File: src/rtl/ulpi_pkg.sv
// ulpi_pkg
//   Shared types and constants for the ULPI link scheduler:
//   - state_t       : scheduler FSM states
//   - CMD_*         : TX CMD prefixes driven on the ULPI bus
//   - NXT_TIMEOUT   : cycles a register TX CMD waits for NXT
//   - REG_*         : PHY register addresses used by the init sequence
//   - init_entry()  : init table lookup (address/data pair per index)
package ulpi_pkg;

  typedef enum logic [3:0] {
    IDLE,
    TX_CMD,
    TX_DATA,
    TX_STP,
    RG_CMD,
    RG_WDATA,
    RG_STP,
    RG_TURN,
    RG_RDATA,
    RG_END
  } state_t;

  localparam logic [7:0] NXT_TIMEOUT = 8'd255;

  localparam logic [7:0] CMD_TX   = 8'h40;
  localparam logic [7:0] CMD_REGW = 8'h80;
  localparam logic [7:0] CMD_REGR = 8'hC0;

  localparam logic [5:0] REG_FUNC_CTRL = 6'h04;
  localparam logic [5:0] REG_OTG_CTRL  = 6'h0A;

  typedef struct packed {
    logic [5:0] addr;
    logic [7:0] data;
  } init_entry_t;

  localparam int INIT_LEN = 2;

  // Init table: Function Control (FS transceiver + SuspendM), then OTG Control.
  function automatic init_entry_t init_entry(input logic idx);
    init_entry_t e;
    if (idx == 1'b0) begin
      e.addr = REG_FUNC_CTRL;
      e.data = 8'h41;
    end else begin
      e.addr = REG_OTG_CTRL;
      e.data = 8'h00;
    end
    return e;
  endfunction

endpackage

File: src/rtl/ulpi_link_sched_if.sv
// ulpi_link_sched_if
//   Bundles the ULPI pins, the packet stream port, the register access port
//   and the FSM debug state of ulpi_link_sched.
//   modport slave  : the scheduler itself
//   modport master : the environment (PHY pins + USB device core)
//
// Handshake semantics:
//   tx stream : a byte transfers on a clock edge where tx_valid_i and
//               tx_ready_o are both high; tx_data_i/tx_last_i must stay
//               stable while tx_valid_i is high and tx_ready_o is low.
//   reg port  : reg_req_i and its we/addr/wdata are held stable until the
//               cycle reg_ack_o pulses; the requester may drop or change
//               them on the edge that ends the ack cycle.
interface ulpi_link_sched_if;
  import ulpi_pkg::*;

  logic [7:0] ulpi_data_out_i;
  logic       ulpi_dir_i;
  logic       ulpi_nxt_i;
  logic [7:0] ulpi_data_in_o;
  logic       ulpi_stp_o;

  logic       tx_valid_i;
  logic       tx_ready_o;
  logic [7:0] tx_data_i;
  logic       tx_last_i;
  logic       tx_err_o;

  logic       reg_req_i;
  logic       reg_we_i;
  logic [5:0] reg_addr_i;
  logic [7:0] reg_wdata_i;
  logic       reg_ack_o;
  logic       reg_err_o;
  logic [7:0] reg_rdata_o;

  logic       init_done_o;
  state_t     dbg_state;

  modport slave (
    input  ulpi_data_out_i, ulpi_dir_i, ulpi_nxt_i,
    input  tx_valid_i, tx_data_i, tx_last_i,
    input  reg_req_i, reg_we_i, reg_addr_i, reg_wdata_i,
    output ulpi_data_in_o, ulpi_stp_o,
    output tx_ready_o, tx_err_o,
    output reg_ack_o, reg_err_o, reg_rdata_o,
    output init_done_o, dbg_state
  );

  modport master (
    output ulpi_data_out_i, ulpi_dir_i, ulpi_nxt_i,
    output tx_valid_i, tx_data_i, tx_last_i,
    output reg_req_i, reg_we_i, reg_addr_i, reg_wdata_i,
    input  ulpi_data_in_o, ulpi_stp_o,
    input  tx_ready_o, tx_err_o,
    input  reg_ack_o, reg_err_o, reg_rdata_o,
    input  init_done_o, dbg_state
  );

endinterface

File: src/rtl/ulpi_init_seq.sv
// ulpi_init_seq
//   PHY init register sequencer (built only with ULPI_INIT_SEQ_EN defined).
//   Until both init writes have been acked without error it owns the
//   scheduler's internal register port; afterwards it passes the external
//   register port straight through.
//   Ports:
//     clk_i, rst_i            clock, async active-high reset
//     ext_*                   external register request (from device core)
//     core_ack/core_err       completion from the scheduler FSM
//     port_*                  muxed request into the scheduler FSM
//     ext_ack/ext_err         completion back to the device core
//     init_done               high once the init table is written
`ifdef ULPI_INIT_SEQ_EN
module ulpi_init_seq
  import ulpi_pkg::*;
(
  input  logic       clk_i,
  input  logic       rst_i,
  input  logic       ext_req,
  input  logic       ext_we,
  input  logic [5:0] ext_addr,
  input  logic [7:0] ext_wdata,
  input  logic       core_ack,
  input  logic       core_err,
  output logic       port_req,
  output logic       port_we,
  output logic [5:0] port_addr,
  output logic [7:0] port_wdata,
  output logic       ext_ack,
  output logic       ext_err,
  output logic       init_done
);

  logic        idx_q;
  logic        done_q;
  init_entry_t ent;

  assign ent = init_entry(idx_q);

  // A timed-out write leaves idx_q unchanged, so the same entry is retried.
  always_ff @(posedge clk_i or posedge rst_i) begin
    if (rst_i) begin
      idx_q  <= 1'b0;
      done_q <= 1'b0;
    end else if (!done_q && core_ack && !core_err) begin
      if (idx_q == 1'(INIT_LEN - 1)) done_q <= 1'b1;
      else                           idx_q  <= idx_q + 1'b1;
    end
  end

  assign port_req   = done_q ? ext_req   : 1'b1;
  assign port_we    = done_q ? ext_we    : 1'b1;
  assign port_addr  = done_q ? ext_addr  : ent.addr;
  assign port_wdata = done_q ? ext_wdata : ent.data;
  assign ext_ack    = done_q & core_ack;
  assign ext_err    = done_q & core_err;
  assign init_done  = done_q;

endmodule
`endif

File: src/rtl/ulpi_link_sched.sv
// ulpi_link_sched
//   Link-side ULPI bus scheduler. Owns the ULPI output bus and arbitrates
//   between a packet transmit stream and a PHY register access port,
//   generating TX CMD, NXT handshake, STP and turnaround sequencing.
//   Transactions pre-empted by DIR are dropped and re-arbitrated.
//   Optional PHY init sequence: define ULPI_INIT_SEQ_EN.
//   Ports:
//     clk_i  60 MHz ULPI clock
//     rst_i  asynchronous active-high reset
//     bus    ulpi_link_sched_if.slave (ULPI pins, tx stream, reg port,
//            init_done_o, dbg_state)
module ulpi_link_sched
  import ulpi_pkg::*;
(
  input logic              clk_i,
  input logic              rst_i,
  ulpi_link_sched_if.slave bus
);

  state_t     state_q;
  logic [7:0] tmo_cnt_q;
  logic       last_reg_q;
  logic       ack_q;
  logic       err_q;
  logic       tx_err_q;
  logic [7:0] rdata_q;

  logic       port_req;
  logic       port_we;
  logic [5:0] port_addr;
  logic [7:0] port_wdata;
  logic       init_done;

  logic       dir;
  logic       nxt;
  logic       reg_go;
  logic       tx_go;

  assign dir = bus.ulpi_dir_i;
  assign nxt = bus.ulpi_nxt_i;

`ifdef ULPI_INIT_SEQ_EN
  ulpi_init_seq u_init_seq (
    .clk_i      (clk_i),
    .rst_i      (rst_i),
    .ext_req    (bus.reg_req_i),
    .ext_we     (bus.reg_we_i),
    .ext_addr   (bus.reg_addr_i),
    .ext_wdata  (bus.reg_wdata_i),
    .core_ack   (ack_q),
    .core_err   (err_q),
    .port_req   (port_req),
    .port_we    (port_we),
    .port_addr  (port_addr),
    .port_wdata (port_wdata),
    .ext_ack    (bus.reg_ack_o),
    .ext_err    (bus.reg_err_o),
    .init_done  (init_done)
  );
`else
  assign port_req      = bus.reg_req_i;
  assign port_we       = bus.reg_we_i;
  assign port_addr     = bus.reg_addr_i;
  assign port_wdata    = bus.reg_wdata_i;
  assign bus.reg_ack_o = ack_q;
  assign bus.reg_err_o = err_q;
  assign init_done     = 1'b1;
`endif

  // Read and timeout acks land in IDLE while the requester still holds
  // reg_req_i; masking with ack_q stops that stale request being re-granted.
  assign reg_go = port_req & ~ack_q;
  assign tx_go  = bus.tx_valid_i & init_done;

  always_ff @(posedge clk_i or posedge rst_i) begin
    if (rst_i) begin
      state_q    <= IDLE;
      tmo_cnt_q  <= '0;
      last_reg_q <= 1'b0;
      ack_q      <= 1'b0;
      err_q      <= 1'b0;
      tx_err_q   <= 1'b0;
      rdata_q    <= '0;
    end else begin
      ack_q    <= 1'b0;
      err_q    <= 1'b0;
      tx_err_q <= 1'b0;
      case (state_q)
        IDLE: begin
          if (!dir) begin
            // Round robin: on contention grant whichever did not go last.
            if (reg_go && (!tx_go || !last_reg_q)) begin
              state_q    <= RG_CMD;
              last_reg_q <= 1'b1;
              tmo_cnt_q  <= '0;
            end else if (tx_go) begin
              state_q    <= TX_CMD;
              last_reg_q <= 1'b0;
            end
          end
        end
        TX_CMD: begin
          if (dir) state_q <= IDLE;
          else if (nxt && bus.tx_valid_i) state_q <= bus.tx_last_i ? TX_STP : TX_DATA;
        end
        TX_DATA: begin
          if (dir) begin
            state_q  <= IDLE;
            tx_err_q <= 1'b1;
          end else if (nxt) begin
            if (!bus.tx_valid_i) begin
              state_q  <= IDLE;
              tx_err_q <= 1'b1;
            end else if (bus.tx_last_i) begin
              state_q <= TX_STP;
            end
          end
        end
        TX_STP: state_q <= IDLE;
        RG_CMD: begin
          if (dir) begin
            state_q <= IDLE;
          end else if (nxt) begin
            state_q <= port_we ? RG_WDATA : RG_TURN;
          end else if (tmo_cnt_q == NXT_TIMEOUT - 8'd1) begin
            state_q <= IDLE;
            ack_q   <= 1'b1;
            err_q   <= 1'b1;
          end else begin
            tmo_cnt_q <= tmo_cnt_q + 8'd1;
          end
        end
        RG_WDATA: begin
          if (dir) begin
            state_q <= IDLE;
          end else if (nxt) begin
            state_q <= RG_STP;
            ack_q   <= 1'b1;
          end
        end
        RG_STP: state_q <= IDLE;
        RG_TURN: begin
          if (dir) state_q <= RG_RDATA;
        end
        RG_RDATA: begin
          rdata_q <= bus.ulpi_data_out_i;
          state_q <= RG_END;
        end
        RG_END: begin
          if (!dir) begin
            state_q <= IDLE;
            ack_q   <= 1'b1;
          end
        end
        default: state_q <= IDLE;
      endcase
    end
  end

  // Bus outputs follow state, nxt and dir combinationally; with dir high the
  // PHY owns the bus and everything is held quiet.
  always_comb begin
    bus.ulpi_data_in_o = 8'h00;
    bus.ulpi_stp_o     = 1'b0;
    bus.tx_ready_o     = 1'b0;
    if (!dir) begin
      case (state_q)
        TX_CMD: begin
          bus.ulpi_data_in_o = CMD_TX | {4'h0, bus.tx_data_i[3:0]};
          bus.tx_ready_o     = nxt;
        end
        TX_DATA: begin
          bus.tx_ready_o = nxt;
          if (nxt && !bus.tx_valid_i) begin
            bus.ulpi_data_in_o = 8'hFF;
            bus.ulpi_stp_o     = 1'b1;
          end else begin
            bus.ulpi_data_in_o = bus.tx_data_i;
          end
        end
        TX_STP, RG_STP: bus.ulpi_stp_o = 1'b1;
        RG_CMD: bus.ulpi_data_in_o = (port_we ? CMD_REGW : CMD_REGR) | {2'b00, port_addr};
        RG_WDATA: bus.ulpi_data_in_o = port_wdata;
        default: ;
      endcase
    end
  end

  assign bus.tx_err_o    = tx_err_q;
  assign bus.reg_rdata_o = rdata_q;
  assign bus.init_done_o = init_done;
  assign bus.dbg_state   = state_q;

endmodule
File: src/flat_wrapper.sv
// flat-port wrapper written by rule: the top's interface ports become plain ports
module ulpi_link_sched_flat import ulpi_pkg::*;
  (clk_i, rst_i, bus_ulpi_data_out_i, bus_ulpi_dir_i, bus_ulpi_nxt_i, bus_tx_valid_i, bus_tx_data_i, bus_tx_last_i, bus_reg_req_i, bus_reg_we_i, bus_reg_addr_i, bus_reg_wdata_i, bus_ulpi_data_in_o, bus_ulpi_stp_o, bus_tx_ready_o, bus_tx_err_o, bus_reg_ack_o, bus_reg_err_o, bus_reg_rdata_o, bus_init_done_o, bus_dbg_state);
  ulpi_link_sched_if bus_i ();
  input logic clk_i;
  input logic rst_i;
  input wire logic [$bits(bus_i.ulpi_data_out_i)-1:0] bus_ulpi_data_out_i;
  input wire logic [$bits(bus_i.ulpi_dir_i)-1:0] bus_ulpi_dir_i;
  input wire logic [$bits(bus_i.ulpi_nxt_i)-1:0] bus_ulpi_nxt_i;
  input wire logic [$bits(bus_i.tx_valid_i)-1:0] bus_tx_valid_i;
  input wire logic [$bits(bus_i.tx_data_i)-1:0] bus_tx_data_i;
  input wire logic [$bits(bus_i.tx_last_i)-1:0] bus_tx_last_i;
  input wire logic [$bits(bus_i.reg_req_i)-1:0] bus_reg_req_i;
  input wire logic [$bits(bus_i.reg_we_i)-1:0] bus_reg_we_i;
  input wire logic [$bits(bus_i.reg_addr_i)-1:0] bus_reg_addr_i;
  input wire logic [$bits(bus_i.reg_wdata_i)-1:0] bus_reg_wdata_i;
  output wire logic [$bits(bus_i.ulpi_data_in_o)-1:0] bus_ulpi_data_in_o;
  output wire logic [$bits(bus_i.ulpi_stp_o)-1:0] bus_ulpi_stp_o;
  output wire logic [$bits(bus_i.tx_ready_o)-1:0] bus_tx_ready_o;
  output wire logic [$bits(bus_i.tx_err_o)-1:0] bus_tx_err_o;
  output wire logic [$bits(bus_i.reg_ack_o)-1:0] bus_reg_ack_o;
  output wire logic [$bits(bus_i.reg_err_o)-1:0] bus_reg_err_o;
  output wire logic [$bits(bus_i.reg_rdata_o)-1:0] bus_reg_rdata_o;
  output wire logic [$bits(bus_i.init_done_o)-1:0] bus_init_done_o;
  output wire logic [$bits(bus_i.dbg_state)-1:0] bus_dbg_state;
  assign bus_i.ulpi_data_out_i = bus_ulpi_data_out_i;
  assign bus_i.ulpi_dir_i = bus_ulpi_dir_i;
  assign bus_i.ulpi_nxt_i = bus_ulpi_nxt_i;
  assign bus_i.tx_valid_i = bus_tx_valid_i;
  assign bus_i.tx_data_i = bus_tx_data_i;
  assign bus_i.tx_last_i = bus_tx_last_i;
  assign bus_i.reg_req_i = bus_reg_req_i;
  assign bus_i.reg_we_i = bus_reg_we_i;
  assign bus_i.reg_addr_i = bus_reg_addr_i;
  assign bus_i.reg_wdata_i = bus_reg_wdata_i;
  assign bus_ulpi_data_in_o = bus_i.ulpi_data_in_o;
  assign bus_ulpi_stp_o = bus_i.ulpi_stp_o;
  assign bus_tx_ready_o = bus_i.tx_ready_o;
  assign bus_tx_err_o = bus_i.tx_err_o;
  assign bus_reg_ack_o = bus_i.reg_ack_o;
  assign bus_reg_err_o = bus_i.reg_err_o;
  assign bus_reg_rdata_o = bus_i.reg_rdata_o;
  assign bus_init_done_o = bus_i.init_done_o;
  assign bus_dbg_state = bus_i.dbg_state;
  ulpi_link_sched u_core (.clk_i(clk_i), .rst_i(rst_i), .bus(bus_i));
endmodule
File: config.mk
export PLATFORM = asap7
export DESIGN_NAME = ulpi_link_sched_flat
export DESIGN_NICKNAME = d
export VERILOG_FILES = /design/src/rtl/ulpi_pkg.sv /design/src/rtl/ulpi_link_sched_if.sv /design/src/rtl/ulpi_init_seq.sv /design/src/rtl/ulpi_link_sched.sv /design/src/flat_wrapper.sv
export SDC_FILE = /design/constraint.sdc
export NUM_CORES = 1
export LEC_CHECK = 0
export BUFFER_PORTS_ARGS = -buffer_cell BUFx2_ASAP7_75t_R
export CAP_MARGIN = 20
export CORE_ASPECT_RATIO = 1.1
export CORE_MARGIN = 1
export CORE_UTILIZATION = 47
export CORNER = TC
export CTS_CLUSTER_SIZE = 40
export DETAILED_ROUTE_END_ITERATION = 8
export PLACE_DENSITY = 0.78
export SLEW_MARGIN = 30
export SYNTH_ARGS = -nofsm -noshare
export SYNTH_HDL_FRONTEND = slang
export SYNTH_SLANG_ARGS = --single-unit
File: constraint.sdc
# times in ps, capacitances in fF
create_clock -name clk_i -period 300 [get_ports clk_i]
set_input_delay 15 -clock clk_i [delete_from_list [all_inputs] [get_ports clk_i]]
set_output_delay 15 -clock clk_i [all_outputs]
set_load 5 [all_outputs]
File: asap7_excerpts/config.mk
# Some lines of asap7/config.mk
# The design's config.mk overrides what is set with ?=.
export DONT_USE_CELLS          = *x1p*_ASAP7* *xp*_ASAP7*
export DONT_USE_CELLS          += SDF* ICG*
export IO_PLACER_H             ?= M4
export IO_PLACER_V             ?= M5
export PLACE_DENSITY ?= 0.60
export MIN_ROUTING_LAYER       ?= M2
export MIN_CLK_ROUTING_LAYER   ?= M4
export MAX_ROUTING_LAYER       ?= M7
File: asap7_excerpts/tech.lef
# Some lines of asap7/lef/asap7_tech_1x_201209.lef
LAYER M1
  TYPE ROUTING ;
  DIRECTION VERTICAL ;
  PITCH 0.036 ;
  WIDTH 0.018 ;
END M1
LAYER M2
  TYPE ROUTING ;
  DIRECTION HORIZONTAL ;
  WIDTH 0.018 ;
  PITCH 0.045 0.036 ;
END M2
LAYER M3
  TYPE ROUTING ;
  DIRECTION VERTICAL ;
  PITCH 0.036 ;
  WIDTH 0.018 ;
END M3
LAYER M4
  TYPE ROUTING ;
  DIRECTION HORIZONTAL ;
  PITCH 0.048 ;
  WIDTH 0.024 ;
END M4
LAYER M5
  TYPE ROUTING ;
  DIRECTION VERTICAL ;
  PITCH 0.048 ;
  WIDTH 0.024 ;
END M5
LAYER M6
  TYPE ROUTING ;
  DIRECTION HORIZONTAL ;
  PITCH 0.064 ;
  WIDTH 0.032 ;
END M6
LAYER M7
  TYPE ROUTING ;
  DIRECTION VERTICAL ;
  PITCH 0.064 ;
  WIDTH 0.032 ;
  TYPE ROUTING ;
  DIRECTION VERTICAL ;
END M7
# Some lines of asap7/lef/asap7sc7p5t_28_R_1x_220121a.lef
SITE asap7sc7p5t
  CLASS CORE ;
  SIZE 0.054 BY 0.270 ;
END asap7sc7p5t
File: asap7_excerpts/setRC.tcl
# Some lines of asap7/setRC.tcl
# Resistance in kohm and capacitance in fF, per um of wire. Final timing uses extracted values instead.
set_layer_rc -layer M2 -resistance 4.62311E-02 -capacitance 1.84542E-01
set_layer_rc -layer M3 -resistance 3.63251E-02 -capacitance 1.53955E-01
set_layer_rc -layer M4 -resistance 2.03083E-02 -capacitance 1.89434E-01
set_layer_rc -layer M5 -resistance 1.93005E-02 -capacitance 1.71593E-01
set_layer_rc -layer M6 -resistance 1.18619E-02 -capacitance 1.76146E-01
set_layer_rc -layer M7 -resistance 1.25311E-02 -capacitance 1.47030E-01
set_wire_rc -signal -resistance 3.23151E-02 -capacitance 1.73323E-01
set_wire_rc -clock -resistance 5.13971E-02 -capacitance 1.44549E-01
File: asap7_excerpts/cells.lib
/* Parts of the Liberty data used for synthesis and timing (excerpt, values as in the source).
   Cells: for some kinds of gate, the type with the most total area after synthesis of run 1. It
   also covers part of the worst setup path after layout of run 1. Delay tables are given for some
   arcs of that path, cut to the rows and columns near its slews and loads. Where several tables fit
   an arc's edges, the slowest sets its delay; tables that set no delay on this path are left out.
   All files have the units and conditions of the first. Other cells, attributes and tables are
   omitted. */
/* asap7/lib/NLDM/asap7sc7p5t_AO_RVT_TT_nldm_211120.lib.gz */
library (asap7sc7p5t_AO_RVT_TT_nldm_211120) {
  delay_model : table_lookup;
  capacitive_load_unit (1,ff);
  leakage_power_unit : "1pW";
  time_unit : "1ps";
  voltage_unit : "1V";
  input_threshold_pct_fall : 50;
  input_threshold_pct_rise : 50;
  nom_temperature : 25;
  nom_voltage : 0.7;
  output_threshold_pct_fall : 50;
  output_threshold_pct_rise : 50;
  slew_lower_threshold_pct_fall : 10;
  slew_lower_threshold_pct_rise : 10;
  slew_upper_threshold_pct_fall : 90;
  slew_upper_threshold_pct_rise : 90;
  operating_conditions (PVT_0P7V_25C) {
    process : 1;
    temperature : 25;
    voltage : 0.7;
  }
  lu_table_template (delay_template_7x7_x1) {
    variable_1 : input_net_transition;
    variable_2 : total_output_net_capacitance;
  }
  cell (AO21x1_ASAP7_75t_R) {
    area : 0.08748;
    pin (Y) {
      direction : output;
      function : "(A1 * A2) + (B)";
      max_capacitance : 46.08;
      timing () {
        related_pin : "B";
        timing_sense : positive_unate;
        timing_type : combinational;
        when : "(!A1 * A2)";
        cell_fall (delay_template_7x7_x1) {
          index_1 ("10, 20, 40");
          index_2 ("0.72, 1.44, 2.88");
          values ( \
            "22.0584, 25.1099, 30.3734", \
            "24.6174, 27.6486, 32.9208", \
            "28.9417, 32.0751, 37.433" \
          );
        }
      }
    }
    pin (A1) {
      direction : input;
      capacitance : 0.556025;
    }
    pin (A2) {
      direction : input;
      capacitance : 0.57002;
    }
    pin (B) {
      direction : input;
      capacitance : 0.570737;
    }
  }
  cell (AO221x1_ASAP7_75t_R) {
    area : 0.1458;
    pin (Y) {
      direction : output;
      function : "(A1 * A2) + (B1 * B2) + (C)";
      max_capacitance : 46.08;
      timing () {
        related_pin : "C";
        timing_sense : positive_unate;
        timing_type : combinational;
        when : "(A1 * !A2 * B1 * !B2)";
        cell_fall (delay_template_7x7_x1) {
          index_1 ("5, 10, 20, 40");
          index_2 ("0.72, 1.44, 2.88");
          values ( \
            "29.3357, 32.9187, 38.8571", \
            "30.5744, 34.1732, 40.1273", \
            "33.0316, 36.6469, 42.5917", \
            "37.7708, 41.3825, 47.3508" \
          );
        }
      }
    }
    pin (A1) {
      direction : input;
      capacitance : 0.47191;
    }
    pin (A2) {
      direction : input;
      capacitance : 0.437606;
    }
    pin (B1) {
      direction : input;
      capacitance : 0.517836;
    }
    pin (B2) {
      direction : input;
      capacitance : 0.484954;
    }
    pin (C) {
      direction : input;
      capacitance : 0.481658;
    }
  }
}
/* asap7/lib/NLDM/asap7sc7p5t_INVBUF_RVT_TT_nldm_220122.lib.gz */
library (asap7sc7p5t_INVBUF_RVT_TT_nldm_211120) {
  lu_table_template (delay_template_7x7_x1) {
    variable_1 : input_net_transition;
    variable_2 : total_output_net_capacitance;
  }
  cell (BUFx3_ASAP7_75t_R) {
    area : 0.08748;
    pin (Y) {
      direction : output;
      function : "A";
      max_capacitance : 92.16;
      timing () {
        related_pin : "A";
        timing_sense : positive_unate;
        timing_type : combinational;
        cell_fall (delay_template_7x7_x1) {
          index_1 ("20, 40");
          index_2 ("1.44, 2.88");
          values ( \
            "22.0225, 24.2364", \
            "28.2286, 30.5576" \
          );
        }
      }
    }
    pin (A) {
      direction : input;
      capacitance : 0.62959;
    }
  }
  cell (BUFx6f_ASAP7_75t_R) {
    area : 0.1458;
    pin (Y) {
      direction : output;
      function : "A";
      max_capacitance : 184.32;
      timing () {
        related_pin : "A";
        timing_sense : positive_unate;
        timing_type : combinational;
        cell_fall (delay_template_7x7_x1) {
          index_1 ("5, 10, 20, 40");
          index_2 ("2.88, 5.76");
          values ( \
            "15.8558, 18.1043", \
            "17.6858, 19.9362", \
            "21.2604, 23.4789", \
            "27.2737, 29.6023" \
          );
        }
      }
    }
    pin (A) {
      direction : input;
      capacitance : 1.20287;
    }
  }
}
/* asap7/lib/NLDM/asap7sc7p5t_OA_RVT_TT_nldm_211120.lib.gz */
library (asap7sc7p5t_OA_RVT_TT_nldm_211120) {
  cell (OA21x2_ASAP7_75t_R) {
    area : 0.10206;
    leakage_power () {
      value : 177.822;
    }
    pin (Y) {
      direction : output;
      function : "(A1 * B) + (A2 * B)";
      max_capacitance : 92.16;
    }
    pin (A1) {
      direction : input;
      capacitance : 0.554684;
    }
    pin (A2) {
      direction : input;
      capacitance : 0.584891;
    }
    pin (B) {
      direction : input;
      capacitance : 0.572654;
    }
  }
}
/* asap7/lib/NLDM/asap7sc7p5t_SEQ_RVT_TT_nldm_220123.lib */
library (asap7sc7p5t_SEQ_RVT_TT_nldm_220123) {
  lu_table_template (delay_template_7x7) {
    variable_1 : input_net_transition;
    variable_2 : total_output_net_capacitance;
  }
  cell (DFFASRHQNx1_ASAP7_75t_R) {
    area : 0.37908;
    leakage_power () {
      value : 288.555;
    }
    pin (QN) {
      direction : output;
      function : "IQN";
      max_capacitance : 46.08;
      timing () {
        related_pin : "CLK";
        timing_sense : non_unate;
        timing_type : rising_edge;
        cell_fall (delay_template_7x7) {
          index_1 ("40, 80");
          index_2 ("1.44, 2.88");
          values ( \
            "68.8819, 77.9739", \
            "77.1001, 86.1947" \
          );
        }
      }
    }
    pin (CLK) {
      direction : input;
      capacitance : 0.462899;
    }
    pin (D) {
      direction : input;
      capacitance : 0.561679;
    }
    pin (RESETN) {
      direction : input;
      capacitance : 0.73979;
    }
    pin (SETN) {
      direction : input;
      capacitance : 1.07945;
    }
    ff (IQN,IQNN) {
      clear : "!SETN";
      clocked_on : "CLK";
      next_state : "!D";
      preset : "!RESETN";
    }
  }
}
/* asap7/lib/NLDM/asap7sc7p5t_SIMPLE_RVT_TT_nldm_211120.lib.gz */
library (asap7sc7p5t_SIMPLE_RVT_TT_nldm_211120) {
  lu_table_template (delay_template_7x7_x1) {
    variable_1 : input_net_transition;
    variable_2 : total_output_net_capacitance;
  }
  cell (AND2x2_ASAP7_75t_R) {
    area : 0.08748;
    pin (Y) {
      direction : output;
      function : "(A * B)";
      max_capacitance : 92.16;
      timing () {
        related_pin : "A";
        timing_sense : positive_unate;
        timing_type : combinational;
        cell_fall (delay_template_7x7_x1) {
          index_1 ("5, 10, 20, 40");
          index_2 ("1.44, 2.88");
          values ( \
            "19.9919, 23.1239", \
            "21.725, 24.9537", \
            "25.4196, 28.5315", \
            "32.0602, 35.2617" \
          );
        }
      }
    }
    pin (A) {
      direction : input;
      capacitance : 0.483326;
    }
    pin (B) {
      direction : input;
      capacitance : 0.526322;
    }
  }
  cell (AND4x1_ASAP7_75t_R) {
    area : 0.10206;
    pin (Y) {
      direction : output;
      function : "(A * B * C * D)";
      max_capacitance : 46.08;
      timing () {
        related_pin : "A";
        timing_sense : positive_unate;
        timing_type : combinational;
        cell_fall (delay_template_7x7_x1) {
          index_1 ("5, 10");
          index_2 ("0.72, 1.44, 2.88");
          values ( \
            "14.0248, 16.6808, 21.5421", \
            "15.8828, 18.5594, 23.438" \
          );
        }
      }
    }
    pin (A) {
      direction : input;
      capacitance : 0.59462;
    }
    pin (B) {
      direction : input;
      capacitance : 0.552521;
    }
    pin (C) {
      direction : input;
      capacitance : 0.549304;
    }
    pin (D) {
      direction : input;
      capacitance : 0.567779;
    }
  }
  cell (NAND2x1_ASAP7_75t_R) {
    area : 0.08748;
    leakage_power () {
      value : 91.2355;
    }
    pin (Y) {
      direction : output;
      function : "(!A) + (!B)";
      max_capacitance : 46.08;
    }
    pin (A) {
      direction : input;
      capacitance : 0.990183;
    }
    pin (B) {
      direction : input;
      capacitance : 0.990331;
    }
  }
}
======== After elaboration in Yosys (flattened, before gate mapping) ========
Cells that the tools add are included.
operators by class
  bitwise operators ....................... 4
  add/sub/neg operators ................... 1
  mux-type cells .......................... 48
  reductions and logical operators ........ 14
  equality and inequality tests ........... 23
operator list
  cell                                                    number
  two-way mux 4 bit                                       16
  two-way mux 8 bit                                       7
  case mux 4 bit (8 select lines)                         1
  case mux 8 bit (4 select lines)                         1
  two-way mux 1 bit                                       18
  equality test 4 x 3 -> 1 bit (second input constant)    4
  case mux 8 bit (2 select lines)                         1
  inequality test 2 bit (second input constant)           6
  AND reduction 9 bit                                     1
  adder 8 x 1 -> 8 bit (second input constant)            1
  equality test 4 x 2 -> 1 bit (second input constant)    2
  equality test 4 bit (second input constant)             2
  equality test 8 bit (second input constant)             1
  bitwise OR 8 x 6 -> 8 bit                               1
  two-way mux 7 bit                                       1
  inequality test 3 x 2 -> 1 bit (second input constant)  2
  inequality test 3 bit (second input constant)           2
  AND reduction 6 bit                                     1
  equality test 4 x 1 -> 1 bit (second input constant)    1
  zero test 4 bit                                         1
  inequality test 4 x 3 -> 1 bit (second input constant)  1
  inequality test 4 bit (second input constant)           1
  nonzero test 2 bit                                      2
  OR reduction 2 bit                                      2
  10 further kinds                                        14
storage, ports and cells
  bits of input ports ..................... 38
  output and inout port bits .............. 26
  word-level logic and storage cells ...... 97
  flip-flop bits (word level) ............. 24

======== Depth between registers and ports, before layout ========
Gate-level depths: netlist of run 1.
  word-level depth ........................ 6
  depth in mapped cells ................... 7

======== Worst setup path before layout of run 1 ========
No wires, ideal clock.
  kind .................................... register to register
  start point ............................. register u_core.tmo_cnt_q[3]
  end point ............................... register u_core.state_q[1] (netlist: u_core.bus.dbg_state[1])
  setup time .............................. 19.0 ps
  cell stages (with the launch flop) ...... 7
  required time ........................... 281.0 ps
  arrival time ............................ 294.7 ps
  period minus slack after synthesis ...... 313.7 ps
  path slack .............................. -13.7 ps
  path through ............................ DFFASRHQNx1 OR4x1 OR5x1 NAND3x1 AND4x2 AND4x1 AO21x2
on the way
  word-level cells in the longest chain between the ends .. 3
RTL lines
  item                                             line                    RTL
  from (decl)                                      ulpi_link_sched.sv:21   logic [7:0] tmo_cnt_q;
  from (signal assigned)                           ulpi_link_sched.sv:130  tmo_cnt_q <= tmo_cnt_q + 8'd1;
  equality test 8 bit                              ulpi_link_sched.sv:125  end else if (tmo_cnt_q == NXT_TIMEOUT - 8'd1) begin
  inequality test 4 x 3 -> 1 bit (no source line)  -
  AND reduction 9 bit (no source line)             -
  to (signal assigned)                             ulpi_link_sched.sv:104  else if (nxt && bus.tx_valid_i) state_q <= bus.tx_last_i ? TX_STP : TX_DATA;
  to (signal assigned)                             ulpi_link_sched.sv:124  state_q <= port_we ? RG_WDATA : RG_TURN;
  to (decl)                                        ulpi_link_sched.sv:20   state_t state_q;
Every way passes these cells.
A chain may end at the register's enable or synchronous reset.

======== Final worst setup path of run 1 ========
  start point ............................. register u_core.state_q[0] (netlist: u_core.bus.dbg_state[0])
  end point ............................... output port bus_ulpi_data_in_o[3]
on the way
  word-level cells in the longest chain between the ends .. 3
  elaborated cells on any way between the ends .. 6
  classes of those cells .................. 4 x eq/ne; 2 x mux
RTL lines
  item                                                  line                    RTL
  equality test 4 x 3 -> 1 bit (tied with other cells)  ulpi_link_sched.sv:167  case (state_q)
  case mux 8 bit (4 select lines) *                     ulpi_link_sched.sv:167
  two-way mux 8 bit *                                   ulpi_link_sched.sv:166  if (!dir) begin
  to (decl)                                             flat_wrapper.sv:17      output wire logic [$bits(bus_i.ulpi_data_in_o)-1:0] bus_ulpi_data_in_o;
Mark *: on every way between the ends. The rest lies on a longest branch, timed or not.

======== Cells and area after synthesis of run 1, for the excerpt's cell types ========
instances and area
  cell              number  area (um^2)
  DFFASRHQNx1       24      9.098
  OA21x2            20      2.041
  NAND2x1           17      1.487
  AND2x2            16      1.400
  AO21x1            15      1.312
  AND4x1            9       0.919
  AO221x1           6       0.875
  BUFx6f            1       0.146
  BUFx3             1       0.087
  other types (23)  93      8.136
  all cells         202     25.500

======== Worst setup path after layout of run 1, arc by arc ========
Loads are pin plus wire capacitance. Wire resistance can move a delay away from a plain table lookup.
launch
  kind .................................... register to output
  clock arrival at the launching flip-flop .. 49.5 ps
arc by arc
  cell         timing arc  transitions   input wire delay (ps)  input slew (ps)  load capacitance (fF)  arc delay (ps)  arrival at the output (ps)
  DFFASRHQNx1  CLK to QN   rise to fall  0.0                    41.5             2.77                   77.4            126.9
  BUFx3        A to Y      fall to fall  0.3                    37.8             2.68                   29.4            156.6
  BUFx6f       A to Y      fall to fall  0.3                    11.9             1.93                   17.6            174.5
  AND4x1       A to Y      fall to fall  0.1                    6.8              1.32                   16.9            191.4
  AND2x2       A to Y      fall to fall  0.1                    13.4             2.46                   25.2            216.7
  AO221x1      C to Y      fall to fall  0.1                    13.6             0.92                   32.4            249.2
  AO21x1       B to Y      fall to fall  0.1                    13.5             0.56                   22.3            271.6
  AND2x2       B to Y      fall to fall  0.0                    8.8              1.21                   19.8            291.4
  BUFx6f       A to Y      fall to fall  0.0                    9.5              5.17                   19.1            310.5
end of the path
  arrival time ............................ 311.0 ps
  required time ........................... 285.0 ps
  path slack .............................. -26.0 ps

==> metrics.txt, run 1 <==
outcome finished with violations; failing checks negative setup slack; CTS root buf BUFx2; min-delay worst type input pin to async pin; # diodes 0; number of max-cap violations 0; leak pwr 32.0 nW; average cell area after synthesis around 0.13 um2; combinational share of power about 70%; synth warn 1; final worst slack -26.0 ps; Final ANT Viol Nets 0; clock power share 6.1%; sw frac approximately 43%; routed len/inst between 1.5 and 2 um; CP Data Arrival Time between 300 and 400 ps; area added between synthesis and finish 45.2%; VDD IR max between 3 and 4 mV; Max Buffers Root-to-Sink 2; Final nets around 370; Die ar. a little under 90 um2; total track usage about 8.4%; H-tree Lvls 1; DP HPWL approximately 440 um; Highest Clock Rate about 3.1 GHz; die height ~9.7 um; min cycle time layout between 300 and 400 ps; Rows 28; Remaining DRCs 0; area leader, netlist DFFASRHQNx1; mapped cell area 25.5 um2; ranking of synthesized cells by area DFFASRHQNx1 36%, OA21x2 8.0%, NAND2x1 5.8%; register share of total power between 20% and 30%; Seq/Total Area, Yosys around 36%; Max Slew Vio Count 0; top-area cell type share of the netlist area a little over a third; initial core utilization around half; vias in the first global route between 2000 and 2500; worst skew pair latency roughly 50 ps; # IOs 64; drt first-iter violations 89; sum of negative setup slack -187 ps; largest net degree at the start of global routing 25; FF+latch count, synth 24; Reg clk slew, reported paths around 44 ps; grt ovf 0; Num CTS Buffers 3; Distinct cells, synth 32; Psw approximately 300 uW; clk sinks 24; core footprint between 50 and 60 um2; WL M2 195 um; RSZ-0062 raised after global routing yes; DRT Pass-1 Iters 4; Internal between 300 and 400 uW; routed via count roughly 2400; first-pass GRT wire length 970 um; top post-synthesis cells by count 27 x INVx1, 24 x DFFASRHQNx1, 20 x OA21x2; M4 WL post-DR just over 60 um; port bufs 62; fin crit share 109%; async set-or-reset flop fraction in the synthesized netlist between 90% and 100%; M3 wire len a little under 300 um; Setup Skew 5.36 ps; filler instances roughly 290; most common cell in the synthesized netlist INVx1; final wirelength roughly 600 um; Worst Tran Pin Value roughly 200 ps; share of cells above drive strength 1 52.4%; Data required, critical path ~290 ps; Worst setup EP type primary output; CTS tree done; Die W roughly 9.0 um; Pwr Density 18700 nW/um2; final setup vio count 11; Mapped Cells about 200; Final Hold Fails 0; crit path launch type register; vias per cell roughly 6; final RePlAce weighted congestion 0.515; ys flop type DFFASRHQNx1; relative slew slack 37.6%; Tot Pwr between 600 and 700 uW; classification of the worst setup path register to primary output; CP Max Fanout 4
path summary, 6_finish.rpt:
| kind | slack (ps) | from | cells past startpoint | to |
|---|---|---|---|---|
| hold reg to reg | 68 | u_core.bus.reg_rdata_o[2] | 2 | u_core.bus.reg_rdata_o[2] |
| max in group asynchronous | 257 | rst_i | 2 | u_core.bus.dbg_state[1] |
| setup reg to reg | -8 | u_core.tmo_cnt_q[4] | 6 | u_core.bus.dbg_state[1] |
| setup / recovery | -26 | u_core.bus.dbg_state[0] | 8 | bus_ulpi_data_in_o[3] |
| min in group clk_i | 9 | bus_ulpi_nxt_i | 4 | u_core.bus.reg_err_o |
| hold / removal | 8 | rst_i | 2 | u_core.bus.reg_rdata_o[6] |
registers in the layout, summed over array words and instances, names as in the netlist:
register,flops
u_core.tmo_cnt_q,8
u_core.bus.reg_rdata_o,8
u_core.bus.dbg_state,4
u_core.bus.reg_err_o,1
u_core.last_reg_q,1
u_core.bus.tx_err_o,1
u_core.bus.reg_ack_o,1
cells in the final DEF (no fill, tap or decap), types with 3 or more instances in the layout:
cell type,instances
OAI21x1,3
AND2x2,16
OA21x2,20
OR3x1,6
NOR2x1,6
NAND2x1,16
TIEHIx1,25
BUFx6f,10
AND3x1,4
BUFx3,33
OR4x1,4
OR2x2,3
AND4x1,9
OR5x1,3
AO221x1,6
XNOR2x2,5
BUFx2,72
INVx1,26
DFFASRHQNx1,24
AOI21x1,4
AO21x1,15
OA211x2,6
cell families (layout without fill, tap and decap cells):
group                  count (synthesis)  after routing  synth area share, %
other                                  1             25                0.172
XOR/XNOR                               5              5                 3.14
flip-flops                            24             24                 35.7
AND/OR/NAND/NOR                       74             74                 27.4
buffers and inverters                 40            144                 9.03
AO/OA/AOI/OAI                         58             58                 24.6
worst max-delay path: stages (launching register included):
cell and delay [ps]:
DFFASRHQNx1 77, BUFx3 29, BUFx6f 18, AND4x1 17
AND2x2 25, AO221x1 32, AO21x1 22, AND2x2 20
BUFx6f 19
power groups by stage:
stage	clock network, mW	logic, mW	registers [mW]
after global placement	0	0.426	0.171
after floorplan	0	0.323	0.171
after CTS	0.0425	0.474	0.165
final	0.0418	0.484	0.165
after global routing	0.0447	0.502	0.168
after detailed placement	0	0.429	0.171
area by class of cell:
class | instances | area [um2] | area share (%)
multi-input combinational | 137 | 14.2 | 38.4
clock buffer | 3 | 0.219 | 0.591
clock inverter | 1 | 0.0729 | 0.197
tie | 25 | 1.09 | 2.95
sequential | 24 | 9.10 | 24.6
timing repair buffer | 113 | 9.49 | 25.6
inverter | 27 | 1.20 | 3.23
tap | 56 | 1.63 | 4.41
metrics by stage:
step | worst slack (ps) | hold WS [ps] | util, % | instances | area [um2]
floorplan | -1.78 | 25.7 | - | 226 | 26.6
global placement | 9.07 | 42.1 | 63.9 | 354 | 33.7
detailed placement | 3.90 | 42.2 | 63.9 | 354 | 33.7
CTS | -23.4 | 7.70 | 69.5 | 381 | 36.6
global route | -35.1 | 8.13 | 70.3 | 386 | 37.0
finish | -26.0 | 8.05 | 70.3 | 386 | 37.0
repair_timing:
item	CTS	global route
pin swaps	1	2
hold endpoints to repair	10	0
resized for setup	30	2
hold buffers	17	0
setup buffers	7	6
setup endpoints to repair	12	15
routing by layer:
layer	GRT usage [%]	share of wire [%]	vias to the layer above
M1	-	-	930
M2	17.8	33	1201
M3	16.8	49	182
M4	2.13	10	50
M5	4.00	7.4	0
M6	0	0	0
M7	0	0	-
Power figures use the tool's default switching activity.
==> inputs of run 2 (changes only) <==
--- a/config.mk
+++ b/config.mk
@@ -5,8 +5,7 @@
 export SDC_FILE = /design/constraint.sdc
 export NUM_CORES = 1
 export LEC_CHECK = 0
-export BUFFER_PORTS_ARGS = -buffer_cell BUFx2_ASAP7_75t_R
-export CAP_MARGIN = 20
+export BUFFER_PORTS_ARGS = -buffer_cell BUFx3_ASAP7_75t_R
 export CORE_ASPECT_RATIO = 1.1
 export CORE_MARGIN = 1
 export CORE_UTILIZATION = 47
@@ -14,6 +13,7 @@
 export CTS_CLUSTER_SIZE = 40
 export DETAILED_ROUTE_END_ITERATION = 8
 export PLACE_DENSITY = 0.78
+export SKIP_LAST_GASP = 1
 export SLEW_MARGIN = 30
 export SYNTH_ARGS = -nofsm -noshare
 export SYNTH_HDL_FRONTEND = slang
==> run 2 against run 1 <==
The flow still finishes with violations (negative setup slack). Clock skew is 0.81 ps higher. Combinational power is 11% higher. Cell area is 5.9% higher. Non-clock buffer count is 12 higher. Worst hold slack worse by 3.4 ps. Setup slack better by 4.0 ps. Utilization is 4.2 points higher. Wire length is 6.5% higher.
==> metrics.txt, run 2 (synthesized netlist as in run 1, its figures left out) <==
min-delay worst type input pin to async pin; final non-filler cell total roughly 400; end point of the critical path bus_ulpi_data_in_o[0]; Final Hold Fails 0; H-tree Lvls 1; area of the multi-input gates around 14 um2; Worst setup EP type primary output; Sequential Area ~9.1 um2; Die ar. 87.7 um2; commonest non-fill, non-tap cell in the layout BUFx3; Max Slew Vio Count 0; outcome finished with violations; RSZ-0062 raised after global routing yes; share of cells above drive strength 1 approximately 55%; fin crit share 107%; final wirelength ~640 um; M4 WL post-DR 70 um; area added between synthesis and finish 53.9%; commonest cells after routing, fill and taps aside 91 x BUFx3, 25 x INVx1, 25 x TIEHIx1; min cycle time layout between 300 and 400 ps; CTS tree done; WL M2 205 um; # diodes 0; total track usage between 8 and 9%; post-placement setup slack 0.587 ps; final RePlAce weighted congestion about 0.52; DRT Pass-1 Iters 3; core footprint 52.7 um2; routed len/inst 1.60 um; Max Buffers Root-to-Sink 2; final worst slack -22.0 ps; vias per cell 6.36; sum of negative setup slack -149 ps; post-route core utilization around three quarters; VDD IR max 4.04 mV; Setup Skew 6.16 ps; RR Endpoint u_core.bus.dbg_state[1]; # IOs 64; Num CTS Buffers 3; classification of the worst setup path register to primary output; reg2reg path depth 6; leak pwr 36.6 nW; Pwr Density between 15000 and 20000 nW/um2; first-pass GRT wire length about 1000 um; r2r startpoint u_core.tmo_cnt_q[4]; Die W around 9 um; CP Data Arrival Time between 300 and 400 ps; CP Max Fanout 7; Reg clk slew, reported paths roughly 45 ps; initial core utilization roughly half; Highest Clock Rate around 3.1 GHz; crit path launch type register; Reg2Reg Setup Slack -3 ps; port bufs between 60 and 70; Remaining DRCs 0; M3 wire len 323 um; grt ovf 0; final setup vio count 11; routed via count approximately 2500; clk sinks 24; Worst Tran Pin Value about 190 ps; Rows 28; CTS root buf BUFx2; filler instances 280; worst skew pair latency slightly above 50 ps; die height roughly 10 um; largest net degree at the start of global routing 25; number of max-cap violations 0; Tot Pwr approximately 740 uW; drt first-iter violations 52; DP HPWL 445 um; failing checks negative setup slack; Placed Cells 353; Final ANT Viol Nets 0; relative slew slack slightly below 40%; Crit. Startpoint u_core.bus.dbg_state[1]; Final nets ~380; Data required, critical path 285 ps; vias in the first global route about 2300
==> run 2: final cells by class <==
type | count | area share, %
Clock buffer | 3 | 0.557
Clock inverter | 1 | 0.186
Inverter | 27 | 3.08
Multi-Input combinational cell | 137 | 36.6
Sequential cell | 24 | 23.2
Tap cell | 56 | 4.16
Tie cell | 25 | 2.79
Timing Repair Buffer | 125 | 29.4
==> run 2: routing by layer <==
layer  vias up  track usage, %  part of all wire [%]
M1         954               -                     -
M2        1328            18.7                    32
M3         194            18.1                    51
M4          55            2.71                    11
M5           0            3.24                   6.0
M6           0               0                     0
M7           -               0                     0
==> run 2: worst min-delay path by stage <==
stage                           start                   endpoint  slack (ps)
2_1_floorplan  bus_ulpi_data_out_i[0]  u_core.bus.reg_rdata_o[0]          26
3_3_place_gp   bus_ulpi_data_out_i[3]  u_core.bus.reg_rdata_o[3]          41
3_5_place_dp   bus_ulpi_data_out_i[4]  u_core.bus.reg_rdata_o[4]          41
4_1_cts                         rst_i  u_core.bus.reg_rdata_o[6]           7
5_1_grt        bus_ulpi_data_out_i[4]  u_core.bus.reg_rdata_o[4]           8
6_report                        rst_i  u_core.bus.reg_rdata_o[7]           5
==> run 2: per-stage QoR <==
| step | instance area (um2) | hold WS, ps |
|---|---|---|
| global placement | 34.4 | 40.8 |
| floorplan | 26.6 | 25.7 |
| global route | 39.2 | 7.68 |
| finish | 39.2 | 4.69 |
| detailed placement | 34.4 | 40.9 |
| CTS | 38.2 | 7.08 |
==> run 2: worst max-delay path, stage by stage (launching register included) <==
cell and delay, ps:
DFFASRHQNx1 85, AND2x2 34, AND3x2 22, BUFx6f 21, AO221x1 32, AO21x1 22
AND2x2 20, BUFx6f 19
==> run 2: where the power goes <==
part	switching, mW	leakage (nW)	internal [mW]	total [mW]
clock network	0.0303	0.281	0.0119	0.0421
registers	0.0279	3.99	0.136	0.164
logic	0.255	32.3	0.280	0.536
==> run 2: repair_timing <==
action | 4_1_cts | 5_1_grt
hold buffers | 18 | 0
pin swaps | 9 | 14
endpoints found under the hold margin | 11 | 0
setup endpoints to repair | 11 | 18
gates resized for setup | 20 | 13
setup buffers | 17 | 6
==> inputs of run 3 (changes only) <==
--- a/config.mk
+++ b/config.mk
@@ -12,6 +12,7 @@
 export CORNER = TC
 export CTS_CLUSTER_SIZE = 40
 export DETAILED_ROUTE_END_ITERATION = 8
+export MAX_ROUTING_LAYER = M5
 export PLACE_DENSITY = 0.78
 export SKIP_LAST_GASP = 1
 export SLEW_MARGIN = 30
==> run 3 against run 2 <==
The flow still finishes with violations (negative setup slack). Combinational power grew 2%. Die area did not move. Maximum frequency about the same. Utilization increased by 1.0 points. Setup slack about the same. Count of clock-buffer cells in the layout stayed put. Highest routed layer unchanged.
==> metrics.txt, run 3 (synthesized netlist as in run 1, its figures left out) <==
outcome finished with violations; failing checks negative setup slack; number of max-cap violations 0; port bufs 62; final wirelength between 600 and 700 um; worst skew pair latency ~53 ps; Die ar. roughly 88 um2; final setup vio count 10; largest net degree at the start of global routing 25; Final ANT Viol Nets 0; drt first-iter violations between 50 and 60; Die W approximately 9 um; core footprint about 53 um2; DP HPWL 453 um; CP bufs+invs 2; total track usage between 10% and 20%; Remaining DRCs 0; leak pwr 37.2 nW; CP max-delay cell DFFASRHQNx1; relative slew slack a little under two fifths; WL M2 around 210 um; top cell family by delay on the critical path flip-flops; Setup Skew about 6.6 ps; share of cells above drive strength 1 55.7%; commonest non-fill, non-tap cell in the layout BUFx3; CTS root buf BUFx2; RR Endpoint u_core.bus.dbg_state[1]; Worst setup EP type primary output; vias in the first global route roughly 2300; M4 WL post-DR 69 um; Worst Tran Pin Value 198 ps; Reg2Reg Setup Slack -7 ps; CP Max Fanout 5; area added between synthesis and finish 56.0%; routed via count between 2000 and 2500; H-tree Lvls 1; commonest cells after routing, fill and taps aside 91 x BUFx3, 25 x INVx1, 25 x TIEHIx1; CP Data Arrival Time a little over 300 ps; crit path launch type register; clk sinks 24; Rows 28; fin crit share 107%; M3 wire len ~330 um; Max Buffers Root-to-Sink 2; # IOs 64; Pwr Density roughly 19000 nW/um2; initial core utilization about half; Num CTS Buffers 3; vias per cell ~6; final RePlAce weighted congestion roughly 0.56; RSZ-0062 raised after global routing yes; die height just under 10 um; Tot Pwr between 700 and 800 uW; reg2reg path depth 8; # diodes 0; final worst slack -22.0 ps; VDD IR max about 3.6 mV; DRT Pass-1 Iters 3; first-pass GRT wire length approximately 1000 um; Highest Clock Rate 3.11 GHz; CTS tree done; grt ovf 0; r2r startpoint u_core.bus.dbg_state[2]; Max Slew Vio Count 0; Crit path largest cell delay 85 ps; Final nets ~380; Data required, critical path ~290 ps; post-placement setup slack 0.988 ps; Final Hold Fails 0; worst-path cell chain BUFx3 > AND2x4 > AND3x4 > AO221x1 > AO21x1 > AND2x2 > BUFx6f; Reg clk slew, reported paths 46 ps; min-delay worst type input pin to async pin; classification of the worst setup path register to primary output; min cycle time layout 322 ps; routed len/inst between 1.5 and 2 um
run 3: changes by cell type in the layout (fill, tap and decap cells not counted):
cell | before | now
AND5x1 | 1 | 0
AND5x2 | 0 | 1
BUFx2 | 21 | 22
BUFx6f | 14 | 16
run 3: power breakdown:
part           switching, mW  internal [mW]
Sequential            0.0272          0.136
Clock                 0.0310         0.0119
Combinational          0.259          0.289
Total                  0.317          0.437
run 3: repair_timing:
action                     4_1_cts  5_1_grt
hold endpoints to repair        12        0
setup endpoints to repair       14       16
setup buffers                   13       12
hold buffers                    19        0
pin swaps                        9       20
resized for setup               19       19
run 3: how the worst max path moves through the flow:
stage	startpoint	to	slack [ps]	cells past startpoint
after global routing	u_core.bus.dbg_state[1]	bus_ulpi_data_in_o[0]	-31	7
after detailed placement	u_core.tmo_cnt_q[4]	u_core.bus.dbg_state[1]	1	6
after floorplan	u_core.tmo_cnt_q[3]	u_core.bus.dbg_state[1]	-2	6
after global placement	u_core.tmo_cnt_q[5]	u_core.bus.dbg_state[1]	4	6
final	u_core.bus.dbg_state[1]	bus_ulpi_data_in_o[2]	-22	7
after CTS	u_core.bus.dbg_state[1]	bus_ulpi_data_in_o[0]	-20	7
run 3: final cells by class:
cell class	count	area [um2]
fillers	265	12.9
well taps	56	1.63
tie cells	25	1.09
clock inverters	1	0.0729
inverters	27	1.21
multi-input cells	137	14.5
repair buffers	128	11.9
flip-flops and latches	24	9.10
clock buffers	3	0.219
run 3: per-stage QoR:
step	instance area [um2]	std cells	util (%)	setup TNS (ps)	hold WS, ps
global placement	34.4	353	65.3	0	40.8
detailed placement	34.4	353	65.3	0	41.0
CTS	37.9	389	71.9	-141	4.92
global route	39.8	401	75.5	-274	4.89
finish	39.8	401	75.5	-158	3.54
floorplan	26.6	226	-	-1.78	25.7
run 3: layer usage:
| metal | global-route usage, % | share of wire [%] | vias to the layer above |
|---|---|---|---|
| M1 | - | - | 960 |
| M2 | 18.8 | 32 | 1272 |
| M3 | 18.2 | 51 | 180 |
| M4 | 2.56 | 10 | 55 |
| M5 | 4.05 | 6.7 | 0 |
| M6 | - | 0 | 0 |
| M7 | - | 0 | - |
